--- src/rtl/mem_ctrl_pkg.sv ---
// Shared definitions for the memory-access stage: FSM states and the
// size/sign codes carried on ALU_Control.
package mem_ctrl_pkg;

  typedef enum logic [1:0] {
    IDLE   = 2'd0,
    ACCESS = 2'd1,
    DONE   = 2'd2
  } state_t;

  localparam logic [5:0] LB  = 6'h20;
  localparam logic [5:0] LH  = 6'h21;
  localparam logic [5:0] LW  = 6'h23;
  localparam logic [5:0] LBU = 6'h24;
  localparam logic [5:0] LHU = 6'h25;
  localparam logic [5:0] SB  = 6'h28;
  localparam logic [5:0] SH  = 6'h29;
  localparam logic [5:0] SW  = 6'h2B;

endpackage

--- src/rtl/mem_lane_align.sv ---
// Big-endian lane steering: byte enables and replicated store lanes for a
// request, plus extraction and extension of the load value from a word.
module mem_lane_align
  import mem_ctrl_pkg::*;
(
  input  logic [5:0]  code,
  input  logic [1:0]  addr_lo,
  input  logic [31:0] wdata,
  input  logic [31:0] rdata,
  output logic [3:0]  be,
  output logic [31:0] wlanes,
  output logic [31:0] rdata_ext
);

  logic [7:0]  byte_sel;
  logic [15:0] half_sel;

  always_comb begin
    byte_sel  = rdata[31:24];
    half_sel  = rdata[31:16];
    be        = 4'b1111;
    wlanes    = wdata;
    rdata_ext = rdata;

    // Offset 0 is the most significant byte.
    case (addr_lo)
      2'd0:    byte_sel = rdata[31:24];
      2'd1:    byte_sel = rdata[23:16];
      2'd2:    byte_sel = rdata[15:8];
      default: byte_sel = rdata[7:0];
    endcase
    half_sel = addr_lo[1] ? rdata[15:0] : rdata[31:16];

    case (code)
      LB, LBU, SB: begin
        be        = 4'b1000 >> addr_lo;
        wlanes    = {4{wdata[7:0]}};
        rdata_ext = (code == LB) ? {{24{byte_sel[7]}}, byte_sel}
                                 : {24'd0, byte_sel};
      end
      LH, LHU, SH: begin
        be        = addr_lo[1] ? 4'b0011 : 4'b1100;
        wlanes    = {2{wdata[15:0]}};
        rdata_ext = (code == LH) ? {{16{half_sel[15]}}, half_sel}
                                 : {16'd0, half_sel};
      end
      default: ;
    endcase
  end

endmodule

--- src/rtl/mem_stage.sv ---
// Memory-access pipeline stage: issues loads/stores over a req/ack port,
// stalls upstream while outstanding, forwards results and registers WB.
module mem_stage
  import mem_ctrl_pkg::*;
(
  input  logic        CLK,
  input  logic        RESET,
  input  logic [31:0] Instr1_IN,
  input  logic [31:0] Instr1_PC_IN,
  input  logic [31:0] ALU_result1_IN,
  input  logic [4:0]  WriteRegister1_IN,
  input  logic [31:0] MemWriteData1_IN,
  input  logic        RegWrite1_IN,
  input  logic        MemRead1_IN,
  input  logic        MemWrite1_IN,
  input  logic [5:0]  ALU_Control1_IN,
  output logic        mem_req,
  output logic        mem_we,
  output logic [31:0] mem_addr,
  output logic [31:0] mem_wdata,
  output logic [3:0]  mem_be,
  input  logic        mem_ack,
  input  logic [31:0] mem_rdata,
  output logic        MEM_miss,
  output logic [4:0]  BypassReg1_MEMEXE,
  output logic [31:0] BypassData1_MEMEXE,
  output logic        BypassValid1_MEMEXE,
  output logic [31:0] Instr1_OUT,
  output logic [31:0] Instr1_PC_OUT,
  output logic [31:0] WriteData1_OUT,
  output logic [4:0]  WriteRegister1_OUT,
  output logic        RegWrite1_OUT,
  output state_t      state_dbg
);

  state_t      state, state_nxt;
  logic        mem_op, start, in_access, busy, reg_write_eff;
  logic [31:0] req_addr, req_wdata, load_buf;
  logic [3:0]  req_be;
  logic        req_we;
  logic [3:0]  lane_be;
  logic [31:0] lane_wdata, load_ext, wb_data;

  assign mem_op        = MemRead1_IN | MemWrite1_IN;
  assign start         = (state == IDLE) & mem_op;
  assign in_access     = (state == ACCESS);
  assign busy          = start | in_access;
  assign reg_write_eff = RegWrite1_IN & ~MemWrite1_IN;
  assign state_dbg     = state;

  mem_lane_align u_lane_align (
    .code      (ALU_Control1_IN),
    .addr_lo   (ALU_result1_IN[1:0]),
    .wdata     (MemWriteData1_IN),
    .rdata     (load_buf),
    .be        (lane_be),
    .wlanes    (lane_wdata),
    .rdata_ext (load_ext)
  );

  always_ff @(posedge CLK or negedge RESET) begin
    if (!RESET) state <= IDLE;
    else        state <= state_nxt;
  end

  always_comb begin
    state_nxt = state;
    case (state)
      IDLE:    if (mem_op)  state_nxt = ACCESS;
      ACCESS:  if (mem_ack) state_nxt = DONE;
      DONE:    state_nxt = IDLE;
      default: state_nxt = IDLE;
    endcase
  end

  // Gating with RESET keeps the request low the instant reset asserts.
  assign mem_req   = RESET & busy;
  assign MEM_miss  = RESET & busy;
  assign mem_we    = mem_req & (in_access ? req_we : MemWrite1_IN);
  assign mem_addr  = !mem_req ? 32'd0 :
                     in_access ? req_addr : {ALU_result1_IN[31:2], 2'b00};
  assign mem_be    = !mem_req ? 4'd0 : in_access ? req_be : lane_be;
  assign mem_wdata = !mem_req ? 32'd0 : in_access ? req_wdata : lane_wdata;

  always_ff @(posedge CLK or negedge RESET) begin
    if (!RESET) begin
      req_addr  <= '0;
      req_wdata <= '0;
      req_be    <= '0;
      req_we    <= 1'b0;
      load_buf  <= '0;
    end else begin
      if (start) begin
        req_addr  <= {ALU_result1_IN[31:2], 2'b00};
        req_wdata <= lane_wdata;
        req_be    <= lane_be;
        req_we    <= MemWrite1_IN;
      end
      if (in_access && mem_ack) load_buf <= mem_rdata;
    end
  end

  assign wb_data             = MemRead1_IN ? load_ext : ALU_result1_IN;
  assign BypassReg1_MEMEXE   = WriteRegister1_IN;
  assign BypassData1_MEMEXE  = wb_data;
  assign BypassValid1_MEMEXE = reg_write_eff & (~mem_op | (state == DONE));

  // A stalled op hands WB a bubble until its DONE cycle.
  always_ff @(posedge CLK or negedge RESET) begin
    if (!RESET) begin
      Instr1_OUT         <= '0;
      Instr1_PC_OUT      <= '0;
      WriteData1_OUT     <= '0;
      WriteRegister1_OUT <= '0;
      RegWrite1_OUT      <= 1'b0;
    end else if (busy) begin
      Instr1_OUT         <= '0;
      Instr1_PC_OUT      <= '0;
      WriteData1_OUT     <= '0;
      WriteRegister1_OUT <= '0;
      RegWrite1_OUT      <= 1'b0;
    end else begin
      Instr1_OUT         <= Instr1_IN;
      Instr1_PC_OUT      <= Instr1_PC_IN;
      WriteData1_OUT     <= wb_data;
      WriteRegister1_OUT <= WriteRegister1_IN;
      RegWrite1_OUT      <= reg_write_eff;
    end
  end

endmodule

--- config.mk ---
export PLATFORM = ihp-sg13g2
export DESIGN_NAME = mem_stage
export DESIGN_NICKNAME = d
export VERILOG_FILES = /design/src/rtl/mem_ctrl_pkg.sv /design/src/rtl/mem_lane_align.sv /design/src/rtl/mem_stage.sv
export SDC_FILE = /design/constraint.sdc
export NUM_CORES = 1
export LEC_CHECK = 0
export BUFFER_PORTS_ARGS = -buffer_cell sg13g2_buf_2
export CAP_MARGIN = 20
export CORE_ASPECT_RATIO = 1.75
export CORE_MARGIN = 24
export CORE_UTILIZATION = 55
export DETAILED_ROUTE_END_ITERATION = 10
export GPL_TIMING_DRIVEN = 0
export MAX_ROUTING_LAYER = Metal4
export PLACE_DENSITY = 0.91
export SYNTH_ARGS = -nofsm -noshare
export SYNTH_HDL_FRONTEND = slang
export SYNTH_SLANG_ARGS = --single-unit
--- constraint.sdc ---
create_clock -name CLK -period 2.84 [get_ports CLK]
set_input_delay 0.284 -clock CLK [delete_from_list [all_inputs] [get_ports CLK]]
set_output_delay 0.284 -clock CLK [all_outputs]
set_load 0.03 [all_outputs]
--- ihp-sg13g2_excerpts/config.mk ---
# Excerpt of ihp-sg13g2/config.mk
# A value set with ?= is a default, which the design's own settings replace.
export DONT_USE_CELLS += \
sg13g2_lgcp_1 \
sg13g2_sighold \
sg13g2_slgcp_1 \
sg13g2_dfrbp_2
export CORE_MARGIN ?= 17.5
export PLACE_DENSITY ?= 0.65
export MIN_ROUTING_LAYER    ?= Metal2
export MAX_ROUTING_LAYER    ?= Metal5
--- ihp-sg13g2_excerpts/tech.lef ---
# Excerpt of ihp-sg13g2/lef/sg13g2_tech.lef
LAYER Metal2
  TYPE ROUTING ;
  DIRECTION VERTICAL ;
  PITCH 0.48 ;
  WIDTH 0.20 ;
END Metal2
LAYER Metal3
  TYPE ROUTING ;
  DIRECTION HORIZONTAL ;
  PITCH 0.42 ;
  WIDTH 0.20 ;
END Metal3
LAYER Metal4
  TYPE ROUTING ;
  DIRECTION VERTICAL ;
  PITCH 0.48 ;
  WIDTH 0.20 ;
END Metal4
LAYER Metal5
  TYPE ROUTING ;
  DIRECTION HORIZONTAL ;
  PITCH 0.42 ;
  WIDTH 0.20 ;
END Metal5
# Excerpt of ihp-sg13g2/lef/sg13g2_stdcell.lef
SITE CoreSite
  CLASS CORE ;
  SIZE 0.48 BY 3.78 ;
END CoreSite
--- ihp-sg13g2_excerpts/setRC.tcl ---
# Excerpt of ihp-sg13g2/setRC.tcl
# Resistance in kohm and capacitance in pF, per um of wire. Final timing uses extracted values instead.
set_layer_rc -layer Metal2 -resistance 2.53519E-03 -capacitance 1.69121E-04
set_layer_rc -layer Metal3 -resistance 1.54329E-03 -capacitance 1.82832E-04
set_layer_rc -layer Metal4 -resistance 6.31424E-04 -capacitance 1.66454E-04
set_layer_rc -layer Metal5 -resistance 6.84051E-04 -capacitance 8.57431E-05
set_wire_rc -signal -resistance 2.07259E-03 -capacitance 1.73072E-04
set_wire_rc -clock -resistance 2.48603E-03 -capacitance 1.44812E-04
--- ihp-sg13g2_excerpts/cells.lib ---
/* An excerpt, not the whole library; the values are those that the flow read. It holds, for a
   selection of cell families, the type with the most total area after synthesis of the first run.
   Some cells of the worst setup path after layout of the first run are included. Some of that
   path's arcs have their delay table, in full. Further tables are examples, with their first few
   index points only. Other cells, attributes and tables are omitted. */
/* ihp-sg13g2/lib/sg13g2_stdcell_typ_1p20V_25C.lib */
library (sg13g2_stdcell_typ_1p20V_25C) {
  delay_model : table_lookup;
  capacitive_load_unit (1,pf);
  leakage_power_unit : "1pW";
  time_unit : "1ns";
  voltage_unit : "1V";
  input_threshold_pct_fall : 50;
  input_threshold_pct_rise : 50;
  nom_temperature : 25;
  nom_voltage : 1.2;
  output_threshold_pct_fall : 50;
  output_threshold_pct_rise : 50;
  slew_lower_threshold_pct_fall : 20;
  slew_lower_threshold_pct_rise : 20;
  slew_upper_threshold_pct_fall : 80;
  slew_upper_threshold_pct_rise : 80;
  operating_conditions (sg13g2_stdcell_typ_1p20V_25C) {
    process : 1;
    temperature : 25;
    voltage : 1.2;
  }
  lu_table_template (TIMING_DELAY_7x7ds1) {
    variable_1 : input_net_transition;
    variable_2 : total_output_net_capacitance;
  }
  power_lut_template (passive_POWER_7x1ds1) {
    variable_1 : input_transition_time;
  }
  cell (sg13g2_buf_2) {
    area : 9.072;
    pin (X) {
      direction : "output";
      function : "A";
      max_capacitance : 0.6;
      timing () {
        related_pin : "A";
        timing_sense : positive_unate;
        timing_type : combinational;
        cell_rise (TIMING_DELAY_7x7ds1) {
          index_1 ("0.0186, 0.0966, 0.174, 0.3294, 0.6408, 1.263, 2.5074");
          index_2 ("0.001, 0.0468, 0.078, 0.1296, 0.216, 0.36, 0.6");
          values ( \
            "0.0560683, 0.126202, 0.169967, 0.241918, 0.362315, 0.562233, 0.895548", \
            "0.0935084, 0.164723, 0.20844, 0.280341, 0.400506, 0.601202, 0.934418", \
            "0.117733, 0.190429, 0.234213, 0.306203, 0.42641, 0.626761, 0.960431", \
            "0.152792, 0.229717, 0.272788, 0.344359, 0.46425, 0.664215, 0.997503", \
            "0.200937, 0.287749, 0.330368, 0.401223, 0.520785, 0.719891, 1.05289", \
            "0.26609, 0.368462, 0.411913, 0.48229, 0.601108, 0.800279, 1.13212", \
            "0.354724, 0.48041, 0.528316, 0.600564, 0.719995, 0.917843, 1.24889" \
          );
        }
      }
    }
    pin (A) {
      direction : "input";
      capacitance : 0.00261926;
      rise_capacitance : 0.002663;
      fall_capacitance : 0.00257552;
    }
  }
  cell (sg13g2_dfrbpq_1) {
    area : 48.9888;
    cell_leakage_power : 510.516;
    pin (Q) {
      direction : "output";
      function : "IQ";
      max_capacitance : 0.3;
    }
    pin (CLK) {
      direction : "input";
      capacitance : 0.00276968;
      rise_capacitance : 0.00296935;
      fall_capacitance : 0.00253673;
      internal_power () {
        rise_power (passive_POWER_7x1ds1) {
          index_1 ("0.0186, 0.0966");
          values ( \
            "0.0110468, 0.0106605" \
          );
        }
      }
    }
    pin (D) {
      direction : "input";
      capacitance : 0.00141962;
      rise_capacitance : 0.00140953;
      fall_capacitance : 0.00142972;
    }
    pin (RESET_B) {
      direction : "input";
      capacitance : 0.00508666;
      rise_capacitance : 0.00509659;
      fall_capacitance : 0.00507838;
    }
    ff (IQ,IQN) {
      clear : "RESET_B'";
      clocked_on : "CLK";
      next_state : "D";
    }
  }
  cell (sg13g2_mux2_1) {
    area : 18.144;
    cell_leakage_power : 246.339;
    pin (X) {
      direction : "output";
      function : "(!S*A0)+(S*A1)";
      max_capacitance : 0.3;
    }
    pin (A0) {
      direction : "input";
      capacitance : 0.00278055;
      rise_capacitance : 0.00282301;
      fall_capacitance : 0.00273808;
    }
    pin (A1) {
      direction : "input";
      capacitance : 0.00288461;
      rise_capacitance : 0.0029269;
      fall_capacitance : 0.00284232;
    }
    pin (S) {
      direction : "input";
      capacitance : 0.00505031;
      rise_capacitance : 0.00509659;
      fall_capacitance : 0.00500403;
    }
  }
  cell (sg13g2_nand2_1) {
    area : 7.2576;
    cell_leakage_power : 81.2456;
    pin (Y) {
      direction : "output";
      function : "!(A*B)";
      max_capacitance : 0.3;
    }
    pin (A) {
      direction : "input";
      capacitance : 0.00288593;
      rise_capacitance : 0.00292764;
      fall_capacitance : 0.00284422;
    }
    pin (B) {
      direction : "input";
      capacitance : 0.00297812;
      rise_capacitance : 0.00309603;
      fall_capacitance : 0.0028602;
    }
  }
  cell (sg13g2_nand2b_1) {
    area : 9.072;
    pin (Y) {
      direction : "output";
      function : "!(!A_N*B)";
      max_capacitance : 0.3;
      timing () {
        related_pin : "A_N";
        timing_sense : positive_unate;
        timing_type : combinational;
        cell_rise (TIMING_DELAY_7x7ds1) {
          index_1 ("0.0186, 0.0966, 0.174, 0.3294, 0.6408, 1.263, 2.5074");
          index_2 ("0.001, 0.0234, 0.039, 0.0648, 0.108, 0.18, 0.3");
          values ( \
            "0.0520899, 0.117563, 0.161084, 0.23316, 0.35317, 0.5536, 0.887144", \
            "0.0854411, 0.151485, 0.195193, 0.267197, 0.387421, 0.587662, 0.921631", \
            "0.106475, 0.173123, 0.216762, 0.288729, 0.409, 0.609352, 0.943071", \
            "0.136113, 0.205001, 0.248552, 0.320037, 0.440378, 0.640785, 0.97438", \
            "0.176159, 0.251246, 0.294552, 0.365985, 0.48575, 0.68581, 1.01954", \
            "0.230913, 0.318409, 0.361631, 0.432675, 0.552261, 0.75204, 1.08467", \
            "0.301708, 0.409804, 0.456663, 0.529058, 0.649462, 0.848381, 1.18183" \
          );
        }
      }
    }
    pin (A_N) {
      direction : "input";
      capacitance : 0.00224218;
      rise_capacitance : 0.0022721;
      fall_capacitance : 0.00221226;
    }
    pin (B) {
      direction : "input";
      capacitance : 0.00302537;
      rise_capacitance : 0.00314371;
      fall_capacitance : 0.00290704;
    }
  }
  cell (sg13g2_nor2_1) {
    area : 7.2576;
    pin (Y) {
      direction : "output";
      function : "!(A+B)";
      max_capacitance : 0.3;
      timing () {
        related_pin : "B";
        timing_sense : negative_unate;
        timing_type : combinational;
        cell_fall (TIMING_DELAY_7x7ds1) {
          index_1 ("0.0186, 0.0966, 0.174, 0.3294, 0.6408, 1.263, 2.5074");
          index_2 ("0.001, 0.0234, 0.039, 0.0648, 0.108, 0.18, 0.3");
          values ( \
            "0.0219387, 0.0737406, 0.108211, 0.165142, 0.260506, 0.419373, 0.68405", \
            "0.0431965, 0.119781, 0.157191, 0.215366, 0.310773, 0.469518, 0.734276", \
            "0.0545436, 0.154157, 0.198188, 0.261703, 0.359724, 0.518755, 0.783124", \
            "0.0688692, 0.205559, 0.262306, 0.339533, 0.449556, 0.615191, 0.880689", \
            "0.0873237, 0.280785, 0.358076, 0.459941, 0.597672, 0.790102, 1.0737", \
            "0.10902, 0.384406, 0.495475, 0.63532, 0.822689, 1.06863, 1.40788", \
            "0.131103, 0.515321, 0.67762, 0.882984, 1.14255, 1.48329, 1.92656" \
          );
        }
      }
    }
    pin (A) {
      direction : "input";
      capacitance : 0.00304068;
      rise_capacitance : 0.00301218;
      fall_capacitance : 0.00306918;
    }
    pin (B) {
      direction : "input";
      capacitance : 0.00291906;
      rise_capacitance : 0.00299277;
      fall_capacitance : 0.00284534;
    }
  }
}
**Word-level counts from Yosys, hierarchy flattened**

Cells that the tools add are included.
Widths: inputs -> output; s select.

- Register bits: 203
- Input bits: 177
- Output and inout bits: 213
- Word-level logic and storage cells: 64

- Equality and inequality tests: 12
- Shift-type cells: 1
- Muxes and demuxes: 24
- Bitwise operators: 10
- Reduce and logical (&&, ||, !) cells: 6

Operators with widths:

| cell | count |
|---|---|
| $mux 32 | 10 |
| $pmux 32 s2 | 2 |
| $eq 6x6->1 const B | 6 |
| $pmux 8 s3 | 1 |
| $mux 16 | 1 |
| $mux 4 | 3 |
| $pmux 4 s2 | 1 |
| $reduce_or 3->1 | 2 |
| $and 1x1->1 | 5 |
| $mux 5 | 1 |
| $eq 2x1->1 const B | 2 |
| $eq 2x2->1 const B | 2 |
| $logic_not 2->1 | 2 |
| $mux 2 | 2 |
| $ne 2x2->1 const B | 2 |
| $pmux 2 s2 | 1 |
| $shr 4x2->4 const A | 1 |
| $or 1x1->1 | 3 |
| $mux 1 | 2 |
| $not 1->1 | 2 |
| $reduce_and 2->1 | 1 |
| $logic_and 1x1->1 | 1 |

**Longest topological paths before layout**

Gate-level depths: netlist of the first run.

- Depth in word-level cells: 6
- Mapped depth: 8
- Gate-level depth less buffers: 5

**By module**

Synthesis of the first run repeated with hierarchy kept, for this count alone.

- Cells, all modules: 932
- Area, all modules: 18024.0 µm²

Modules (own cells, without submodules):

| module | instances | cells each | area an instance (µm²) | seq. area each (µm²) |
|---|---|---|---|---|
| mem_stage | 1 | 716 | 15923.2 | 9944.7 |
| mem_lane_align | 1 | 216 | 2100.8 | 0.0 |

**Least setup slack after synthesis of the first run**

No wires, ideal clock.

- Path type: input port to output port
- Start point: input port ALU_Control1_IN[1]
- End point: output port mem_wdata[22]
- Arrival time: 1249 ps
- Data required time: 2556 ps
- Path slack: 1307 ps
- Stages on the path: 8
- Buffers on the path: 3
- Path through: buf_8 nor2_2 nand3_1 buf_4 buf_2 mux2_1 nor2_1 nor3_1

- Longest elaborated chain between the ends: 5

RTL lines:

| what | RTL line | source |
|---|---|---|
| start: declaration | mem_stage.sv:16 | `input logic [5:0] ALU_Control1_IN,` |
| $eq 6x6->1 | mem_lane_align.sv:34 | `case (code)` |
| $reduce_or 3->1 | mem_lane_align.sv:34 |  |
| $pmux 32 s2 * | mem_lane_align.sv:34 |  |
| $mux 32 * (2 in series) | mem_stage.sv:83 | `assign mem_wdata = !mem_req ? 32'd0 : in_access ? req_wdata : lane_wdata;` |
| end: declaration | mem_stage.sv:20 | `output logic [31:0] mem_wdata,` |

Mark *: on every way between the ends. The rest lies on a longest branch, timed or not.

**Worst setup path after layout of the first run**

- Start point: register state[1], in the netlist state_dbg[1]
- End point: output port mem_wdata[22]

- Longest elaborated chain between the ends: 5

RTL lines:

| what | RTL line | source |
|---|---|---|
| start: declaration | mem_stage.sv:36 | `state_t state, state_nxt;` |
| start signal: assignment | mem_stage.sv:63 | `else state <= state_nxt;` |
| $logic_not 2->1 | mem_stage.sv:45 | `assign start = (state == IDLE) & mem_op;` |
| $and 1x1->1 | mem_stage.sv:45 |  |
| $or 1x1->1 | mem_stage.sv:47 | `assign busy = start \| in_access;` |
| $and 1x1->1 | mem_stage.sv:77 | `assign mem_req = RESET & busy;` |
| $mux 32 * | mem_stage.sv:83 |  |

Marked as above.

**Cells and area after synthesis of the first run, for the excerpt's cell types**

Cells by type:

| library cell | count | area (µm²) |
|---|---|---|
| dfrbpq_1 | 203 | 9944.7 |
| mux2_1 | 131 | 2376.9 |
| nand2_1 | 152 | 1103.2 |
| nor2_1 | 75 | 544.3 |
| buf_2 | 30 | 272.2 |
| nand2b_1 | 11 | 99.8 |
| types not in the excerpt (26) | 367 | 3523.3 |
| total | 969 | 17864.3 |

**Cell delays on the worst setup path of the routed design of the first run**

Loads are pin plus wire capacitance. Wire resistance can move a delay away from a plain table lookup.

- Path type: flip-flop to output port
- Clock arrival at the launching flip-flop: 0.2901 ns

Arc by arc:

| library cell | pins | edge in and out | wire delay to the input (ns) | slew at the input (ns) | fanout | output load (pF) | arc delay (ns) |
|---|---|---|---|---|---|---|---|
| dfrbpq_1 | CLK -> Q | rise -> rise | 0.0000 | 0.0273 | 4 | 0.0183 | 0.2108 |
| buf_2 | A -> X | rise -> rise | 0.0002 | 0.0819 | 3 | 0.0101 | 0.1006 |
| buf_1 | A -> X | rise -> rise | 0.0000 | 0.0340 | 8 | 0.0371 | 0.1595 |
| nand2b_1 | A_N -> Y | rise -> rise | 0.0002 | 0.1566 | 1 | 0.0036 | 0.1094 |
| buf_2 | A -> X | rise -> rise | 0.0000 | 0.0430 | 4 | 0.0321 | 0.1150 |
| buf_2 | A -> X | rise -> rise | 0.0003 | 0.0749 | 3 | 0.0188 | 0.1106 |
| buf_1 | A -> X | rise -> rise | 0.0002 | 0.0498 | 8 | 0.0460 | 0.1912 |
| buf_1 | A -> X | rise -> rise | 0.0006 | 0.1925 | 3 | 0.0271 | 0.1845 |
| buf_1 | A -> X | rise -> rise | 0.0000 | 0.1171 | 8 | 0.0464 | 0.2184 |
| nor2_1 | B -> Y | rise -> fall | 0.0013 | 0.1940 | 1 | 0.0090 | 0.0936 |
| nor3_1 | B -> Y | fall -> rise | 0.0001 | 0.0654 | 1 | 0.0108 | 0.1744 |
| buf_2 | A -> X | rise -> rise | 0.0003 | 0.1697 | 1 | 0.0421 | 0.1807 |

- Arrival time: 2.1431 ns
- Data required time: 2.5560 ns
- Path slack: 0.4129 ns

==> impl_summary.log, run 1 <==
INFO  metric cp_cell_sequence = buf_2, buf_1, nand2b_1, buf_2, buf_2, buf_1, buf_1, buf_1, nor2_1, nor3_1, buf_2
INFO  metric area_delta_synth_final = 31.4%
INFO  metric design.portCount = 390
INFO  metric postLayoutSetupSlackWorst = 413 ps
INFO  metric instances_no_fill = 1,483
INFO  metric fmaxAchievable = 412 MHz
INFO  metric worst_clock_skew = 8.97 ps
INFO  metric critPathMaxFanout = 8
INFO  metric cts_repair_resize_count = 0
INFO  metric wl = 56,300 um
INFO  metric design_area = 23,500 um^2
INFO  metric critical_path.max_stage_delay = 220 ps
INFO  metric num-nets-final = 1,659
INFO  metric initial_core_utilization = 0.561
INFO  metric number_of_global_route_vias_before_repair = 9,019
INFO  metric grtUsagemetal4 = 0.0194
INFO  metric grt_setup_unrepaired = false
INFO  metric grt_usage = 0.190
INFO  metric final.period_utilization = 0.855
INFO  metric route.antenna.remaining_nets = 0
INFO  metric metal4_wirelength = 5170 um
INFO  metric syn-mean-instance-area = 18.4 um^2
INFO  metric synthDominantAreaCellType = dfrbpq_1
INFO  metric layout.filler_cells = 1,343
INFO  metric die_width = 184 um
INFO  metric holdCritPathClass = input pin to register
INFO  metric tritoncts_clock_tree = done
INFO  metric cts_hold_repair.buffers = 0
INFO  metric final_layout_size_suffix_gt1_frac = 0.315
INFO  metric cts.sink_count = 203
INFO  metric worst_setup_hold_path_clk_slew = 30 ps
INFO  metric ir_drop = 13.2 mV
INFO  metric via_per_inst = 6.40
INFO  metric drt-pass1-iter-count = 5
INFO  metric timing.critical_path.to_type = output pin
INFO  metric setup.worst_path.start = state_dbg[1]
INFO  metric ys_types = 32
INFO  metric ys_top_cells_by_area = dfrbpq_1, mux2_1, nand2_1
INFO  metric cts.htree.levels = 2
INFO  metric startpoint_to_endpoint_class_of_the_critical_path = register to output pin
INFO  metric synthesis_warnings = 1
INFO  metric wl_metal2 = 27,200 um
INFO  metric number_of_buffers_created_by_cts = 31
INFO  metric crit-reg2reg-launch = state_dbg[1]
INFO  metric yosys.area.top_type_share = 0.557
INFO  metric drc_markers = 0
INFO  metric cts_setup_buffers = 0
INFO  metric netlist_area = 17,900 um^2
INFO  metric n_antenna_cell = 0
INFO  metric dieArea = 52,800 um^2
INFO  metric synthFlopType = dfrbpq_1
INFO  metric setup_viol_count_final = 0
INFO  metric max-slew-margin-rel = 0.856
INFO  metric placementRows = 62
INFO  metric drv_slew = 0
INFO  metric floorplan.die.height = 286 um
INFO  metric worst_path_max_delay_cell = buf_1
INFO  metric groute.layer.metal3.usage = 0.198
INFO  metric dpl.hpwl = 46,700 um
INFO  metric wire_per_inst = 38.0 um
INFO  metric finalCriticalPeriod = 2430 ps
INFO  metric vias = 9,498
INFO  metric routed-wl-metal3 = 24,000 um
INFO  metric clkLatencyLatePin = 300 ps
INFO  metric tapcell.inserted = 0
INFO  metric placedCellCount = 1,449
INFO  metric worstHoldStart = Instr1_IN[18]
INFO  metric cts-root-to-sink-buffers = 3
INFO  metric ctsRootBufferMaster = buf_8
INFO  metric final_weighted_congestion_in_routability_driven_placement = 0.780
INFO  metric preCtsSetupSlack = 696 ps
INFO  metric final_hold_violation_count = 0
INFO  metric syn-instance-count = 969
INFO  metric synth-seq-cells = 203
INFO  metric port_buffers = 382
INFO  metric pins_over_their_fanout_limit = 0
INFO  metric utilization = 0.737
INFO  metric largest_net_degree_at_the_start_of_global_routing = 9
INFO  metric worst-slew-pin-transition = 360 ps
INFO  metric initial_detailed_routing_violation_count = 734
INFO  metric grt_busiest_layer = Metal2
INFO  metric synth.yosys.seq_area_share = 0.557
INFO  metric worst_ep_required_time = 2560 ps
INFO  metric grt_first_pass_wirelength = 77,900 um
INFO  metric postPlaceCellArea = 22,000 um^2
INFO  metric use_metal2 = 0.350
INFO  metric floorplan.core_area = 31,800 um^2
INFO  metric status = completed
INFO  metric sum_of_overflow_across_all_layers_after_global_routing = 0
INFO  metric cellLeakagePower = 721 nW
INFO  metric powerDensity = 505 nW/um^2
INFO  metric antenna_violations_before_repair = 0
INFO  metric max_cap_violations = 0
INFO  metric worst-endpoint-arrival = 2140 ps
INFO  metric critical_path.startpoint_type = register
[cells in the final DEF, fill, tap and decap left out, drive strengths merged]
master  instances
nor2           78
or2            19
a21oi         112
nand3b          1
and4            7
and2           79
tielo           2
buf           597
inv             7
o21ai          13
or4             2
dfrbpq        203
nor2b           3
nand4           7
a22oi           7
mux2          131
nor3           30
a21o            3
nand2b         12
nor4            4
mux4            1
nand2         153
and3            1
nand3          11
[cell families (layout without fill, tap and decap cells)]
family,Yosys count,count (layout),synth area share
simple gates,407,407,0.190
flops,203,203,0.557
compound gates,135,135,0.0699
mux,132,132,0.135
buf+inv,91,604,0.0476
other cells,1,2,0.000406
[through the flow]
| step | setup TNS, ps | total power, W | hold WS (ps) |
|---|---|---|---|
| 2_1_floorplan | 0 | 0.00785 | 263 |
| 3_3_place_gp | -56050 | 0.00913 | 272 |
| 3_5_place_dp | 0 | 0.00940 | 276 |
| 4_1_cts | 0 | 0.0118 | 110 |
| 5_1_grt | 0 | 0.0123 | 100 |
| 6_report | 0 | 0.0119 | 134 |
[worst max-delay path, delay by kind of cell (launching register included)]
family | cells | cell delay, ps
and+or+nand+nor | 3 | 370
buffers and inverters | 8 | 1250
DFF | 1 | 210
[state kept, by name, indices dropped and copies added (netlist names)]
signal              count
load_buf               32
req_addr               30
Instr1_PC_OUT          32
req_wdata              32
WriteRegister1_OUT      5
req_be                  4
state_dbg               2
RegWrite1_OUT           1
Instr1_OUT             32
WriteData1_OUT         32
req_we                  1
[layer usage]
metal	up-vias	share of wire
Metal2	4499	0.48
Metal1	4435	-
Metal3	564	0.43
Metal4	0	0.092
Metal5	-	0
[synth_stat cells (11+ instances only)]
cell type / number
and2_1: 79
nand2_1: 152
nor3_1: 29
or2_1: 19
dfrbpq_1: 203
a21oi_1: 112
nand3_1: 11
buf_2: 30
mux2_1: 131
buf_1: 41
nand2b_1: 11
nor2_1: 75
o21ai_1: 13
[where the power goes]
part | internal (W) | total (W) | switching, W
Sequential | 0.00526 | 0.00569 | 0.000430
Combinational | 0.00153 | 0.00374 | 0.00221
Clock | 0.00160 | 0.00244 | 0.000832
Total | 0.00839 | 0.0119 | 0.00347
[final cells by class]
type,instances,area [um^2],area share
plain buffers,84,813,0.0346
clock buffers,34,1430,0.0611
inverters,7,38.1,0.00162
multi-input cells,674,7060,0.301
flip-flops and latches,203,9940,0.424
tie cells,2,14.5,0.000618
repair buffers,479,4170,0.178
[final timing paths]
check	to	slack, ps	cells after the start
worst max-delay path	mem_wdata[22]	410	11
worst min-delay path	Instr1_OUT[18]	130	2
worst max register to register	state_dbg[0]	1240	9
worst min register to register	req_be[1]	290	2
max in group asynchronous	req_addr[2]	1610	5
min in group asynchronous	load_buf[9]	430	2
No activity file was read; power rests on OpenSTA's default activity.
==> run 2: changes to the inputs <==
--- a/config.mk
+++ b/config.mk
@@ -5,6 +5,7 @@
 export SDC_FILE = /design/constraint.sdc
 export NUM_CORES = 1
 export LEC_CHECK = 0
+export ABC_AREA = 1
 export BUFFER_PORTS_ARGS = -buffer_cell sg13g2_buf_2
 export CAP_MARGIN = 20
 export CORE_ASPECT_RATIO = 1.75
==> impl_summary.log, run 2 <==
INFO  metric max_cap_violations = 0 (unchanged)
INFO  metric yosys.area.top_type_share = 0.568 (+0.0115)
INFO  metric synthFlopType = dfrbpq_1
INFO  metric powerDensity = 552 nW/um^2 (+9.3%)
INFO  metric preCtsSetupSlack = 355 ps (-341 ps)
INFO  metric port_buffers = 385 (+0.79%)
INFO  metric via_per_inst = 6.25 (-2.4%)
INFO  metric cts.htree.levels = 2 (unchanged)
INFO  metric initial_detailed_routing_violation_count = 863 (+18%)
INFO  metric routed-wl-metal3 = 23,100 um (-3.6%)
INFO  metric floorplan.core_area = 31,000 um^2 (-2.7%)
INFO  metric fmaxAchievable = 404 MHz (-1.9%)
INFO  metric cts_repair_resize_count = 0 (unchanged)
INFO  metric ctsRootBufferMaster = buf_8
INFO  metric worst_ep_required_time = 2560 ps (about the same)
INFO  metric min_delay_worst_endpoint = Instr1_OUT[11]
INFO  metric die_width = 183 um (-0.75%)
INFO  metric cellLeakagePower = 684 nW (-5.0%)
INFO  metric synth-seq-cells = 203 (unchanged)
INFO  metric critPathMaxFanout = 8 (unchanged)
INFO  metric vias = 9,802 (+3.2%)
INFO  metric initial_core_utilization = 0.565 (+0.00366)
INFO  metric pins_over_their_fanout_limit = 0 (unchanged)
INFO  metric netlist_area = 17,500 um^2 (-2.0%)
INFO  metric r2r.worst_path.cells = 11 (+2)
INFO  metric area_delta_synth_final = 32.3%
INFO  metric num-nets-final = 1,744 (+5.1%)
INFO  metric whs_path_depth = 2 (unchanged)
INFO  metric grt_usage = 0.198 (+0.00843)
INFO  metric wire_per_inst = 36.7 um (-3.4%)
INFO  metric worstReg2RegEnd = WriteData1_OUT[27]
INFO  metric postLayoutSetupSlackWorst = 365 ps (-48.2 ps)
INFO  metric synthDominantAreaCellType = dfrbpq_1
INFO  metric cts.sink_count = 203 (unchanged)
INFO  metric drv_slew = 0 (unchanged)
INFO  metric layout_commonest_cell = buf_2
INFO  metric largest_net_degree_at_the_start_of_global_routing = 11 (+2)
INFO  metric crit-reg2reg-launch = state_dbg[1]
INFO  metric worst-endpoint-arrival = 2190 ps (+50 ps)
INFO  metric worst-slew-pin-transition = 324 ps (-35.5 ps)
INFO  metric wl_metal2 = 29,300 um (+7.9%)
INFO  metric ys_top_cells_by_area = dfrbpq_1, nand2_1, a21oi_1
INFO  metric synth_most_common_cell = dfrbpq_1
INFO  metric cts-root-to-sink-buffers = 3 (unchanged)
INFO  metric final_hold_violation_count = 0 (unchanged)
INFO  metric design.portCount = 390 (unchanged)
INFO  metric final.period_utilization = 0.872 (+0.0170)
INFO  metric final_weighted_congestion_in_routability_driven_placement = 0.796 (+2.0%)
INFO  metric ys_types = 24 (-25%)
INFO  metric cts_hold_repair.buffers = 0 (unchanged)
INFO  metric final_layout_size_suffix_gt1_frac = 0.311 (-0.00432)
INFO  metric drt-pass1-iter-count = 5 (unchanged)
INFO  metric dieArea = 51,900 um^2 (-1.6%)
INFO  metric sum_of_overflow_across_all_layers_after_global_routing = 0 (unchanged)
INFO  metric setup_viol_count_final = 0 (unchanged)
INFO  metric finalCriticalPeriod = 2480 ps (+48.2 ps)
INFO  metric tritoncts_clock_tree = done
INFO  metric cts_setup_buffers = 0 (unchanged)
INFO  metric clkLatencyLatePin = 300 ps (about the same)
INFO  metric worst_clock_skew = 10.3 ps (+1.36 ps)
INFO  metric number_of_buffers_created_by_cts = 31 (unchanged)
INFO  metric timing.critical_path.to_type = output pin
INFO  metric critical_path.startpoint_type = input pin
INFO  metric tapcell.inserted = 0 (unchanged)
INFO  metric ir_drop = 11.4 mV (-13%)
INFO  metric startpoint_to_endpoint_class_of_the_critical_path = input pin to output pin
INFO  metric layout.cells.most_common_list = buf_2, dfrbpq_1, nand2_1, buf_1, a21oi_1
INFO  metric drc_markers = 0 (unchanged)
INFO  metric placementRows = 61 (-1.6%)
INFO  metric holdCritPathClass = input pin to register
INFO  metric syn-instance-count = 1,048 (+8.2%)
INFO  metric floorplan.die.height = 284 um (-0.84%)
INFO  metric status = completed
INFO  metric worst_setup_hold_path_clk_slew = 30 ps (about the same)
INFO  metric max-slew-margin-rel = 0.871 (+0.0142)
INFO  metric synthesis_warnings = 1 (unchanged)
INFO  metric route.antenna.remaining_nets = 0 (unchanged)
INFO  metric synth.yosys.seq_area_share = 0.568 (+0.0115)
INFO  metric wl = 57,500 um (+2.2%)
INFO  metric grt_first_pass_wirelength = 80,200 um (+2.9%)
INFO  metric metal4_wirelength = 5090 um (-1.5%)
INFO  metric totalNegativeSetupSlack = 0 ps (unchanged)
INFO  metric hold_ws = 137 ps (+3.50 ps)
INFO  metric n_antenna_cell = 0 (unchanged)
INFO  metric synth.cells.most_frequent = dfrbpq_1, nand2_1, a21oi_1, nor2b_1, o21ai_1
INFO  metric antenna_violations_before_repair = 0 (unchanged)
INFO  metric setup.reg_to_reg.worst_slack = 1270 ps (+30 ps)
INFO  metric grt_setup_unrepaired = false
INFO  metric dpl.hpwl = 46,600 um (-0.22%)
INFO  metric syn-mean-instance-area = 16.7 um^2 (-9.4%)
INFO  metric number_of_global_route_vias_before_repair = 9,329 (+3.4%)
INFO  metric worstHoldStart = Instr1_IN[11]
run 2: worst max-delay path by stage:
stage | endpoint | cells after the start | startpoint | slack (ps)
after global placement | mem_wdata[15] | 8 | RESET | -700
after detailed placement | mem_wdata[16] | 14 | RESET | 350
after global routing | mem_wdata[20] | 14 | RESET | 150
after floorplan | mem_wdata[22] | 13 | MemRead1_IN | 1380
after CTS | mem_wdata[20] | 14 | RESET | 340
final | mem_wdata[20] | 14 | RESET | 360
run 2: kinds of logic after synthesis:
group,Yosys count,share of synthesized area
AO/OA/AOI/OAI,195,0.101
buffers and inverters,152,0.0692
flip-flops,203,0.568
multiplexers,51,0.0529
other,1,0.000415
AND/OR/NAND/NOR,446,0.208
run 2: cell type report:
| cell class | count | area [um^2] |
|---|---|---|
| Clock buffer | 34 | 1430 |
| Sequential cell | 203 | 9940 |
| Inverter | 75 | 425 |
| Tie cell | 2 | 14.5 |
| Buffer | 77 | 787 |
| Fill cell | 1294 | 7830 |
| Multi-Input combinational cell | 692 | 6340 |
| Timing Repair Buffer | 485 | 4220 |
run 2: routing by layer:
layer,vias up,GRT usage,share of wire
Metal5,-,-,0
Metal4,0,0.0182,0.089
Metal3,597,0.193,0.40
Metal2,4634,0.384,0.51
Metal1,4571,-,-
run 2: through the flow:
stage | util | power [W] | instances | instance area (um^2)
final | 0.747 | 0.0128 | 1568 | 23200
after floorplan | - | 0.00843 | 1049 | 17500
after detailed placement | 0.701 | 0.0103 | 1533 | 21700
after CTS | 0.747 | 0.0128 | 1567 | 23200
after global routing | 0.747 | 0.0132 | 1568 | 23200
after global placement | 0.678 | 0.00997 | 1434 | 21000
run 2: critical path, stage by stage:
cell	delay, ps
buf_2	50
buf_1	130
buf_1	190
buf_1	180
buf_1	240
nand2_2	130
inv_2	50
buf_8	70
buf_1	210
buf_8	140
buf_1	180
o21ai_1	80
a21oi_1	90
buf_2	140
run 2: where the power goes:
part	switching (W)	internal, W
Combinational	0.00285	0.00157
Clock	0.000846	0.00160
Sequential	0.000358	0.00556
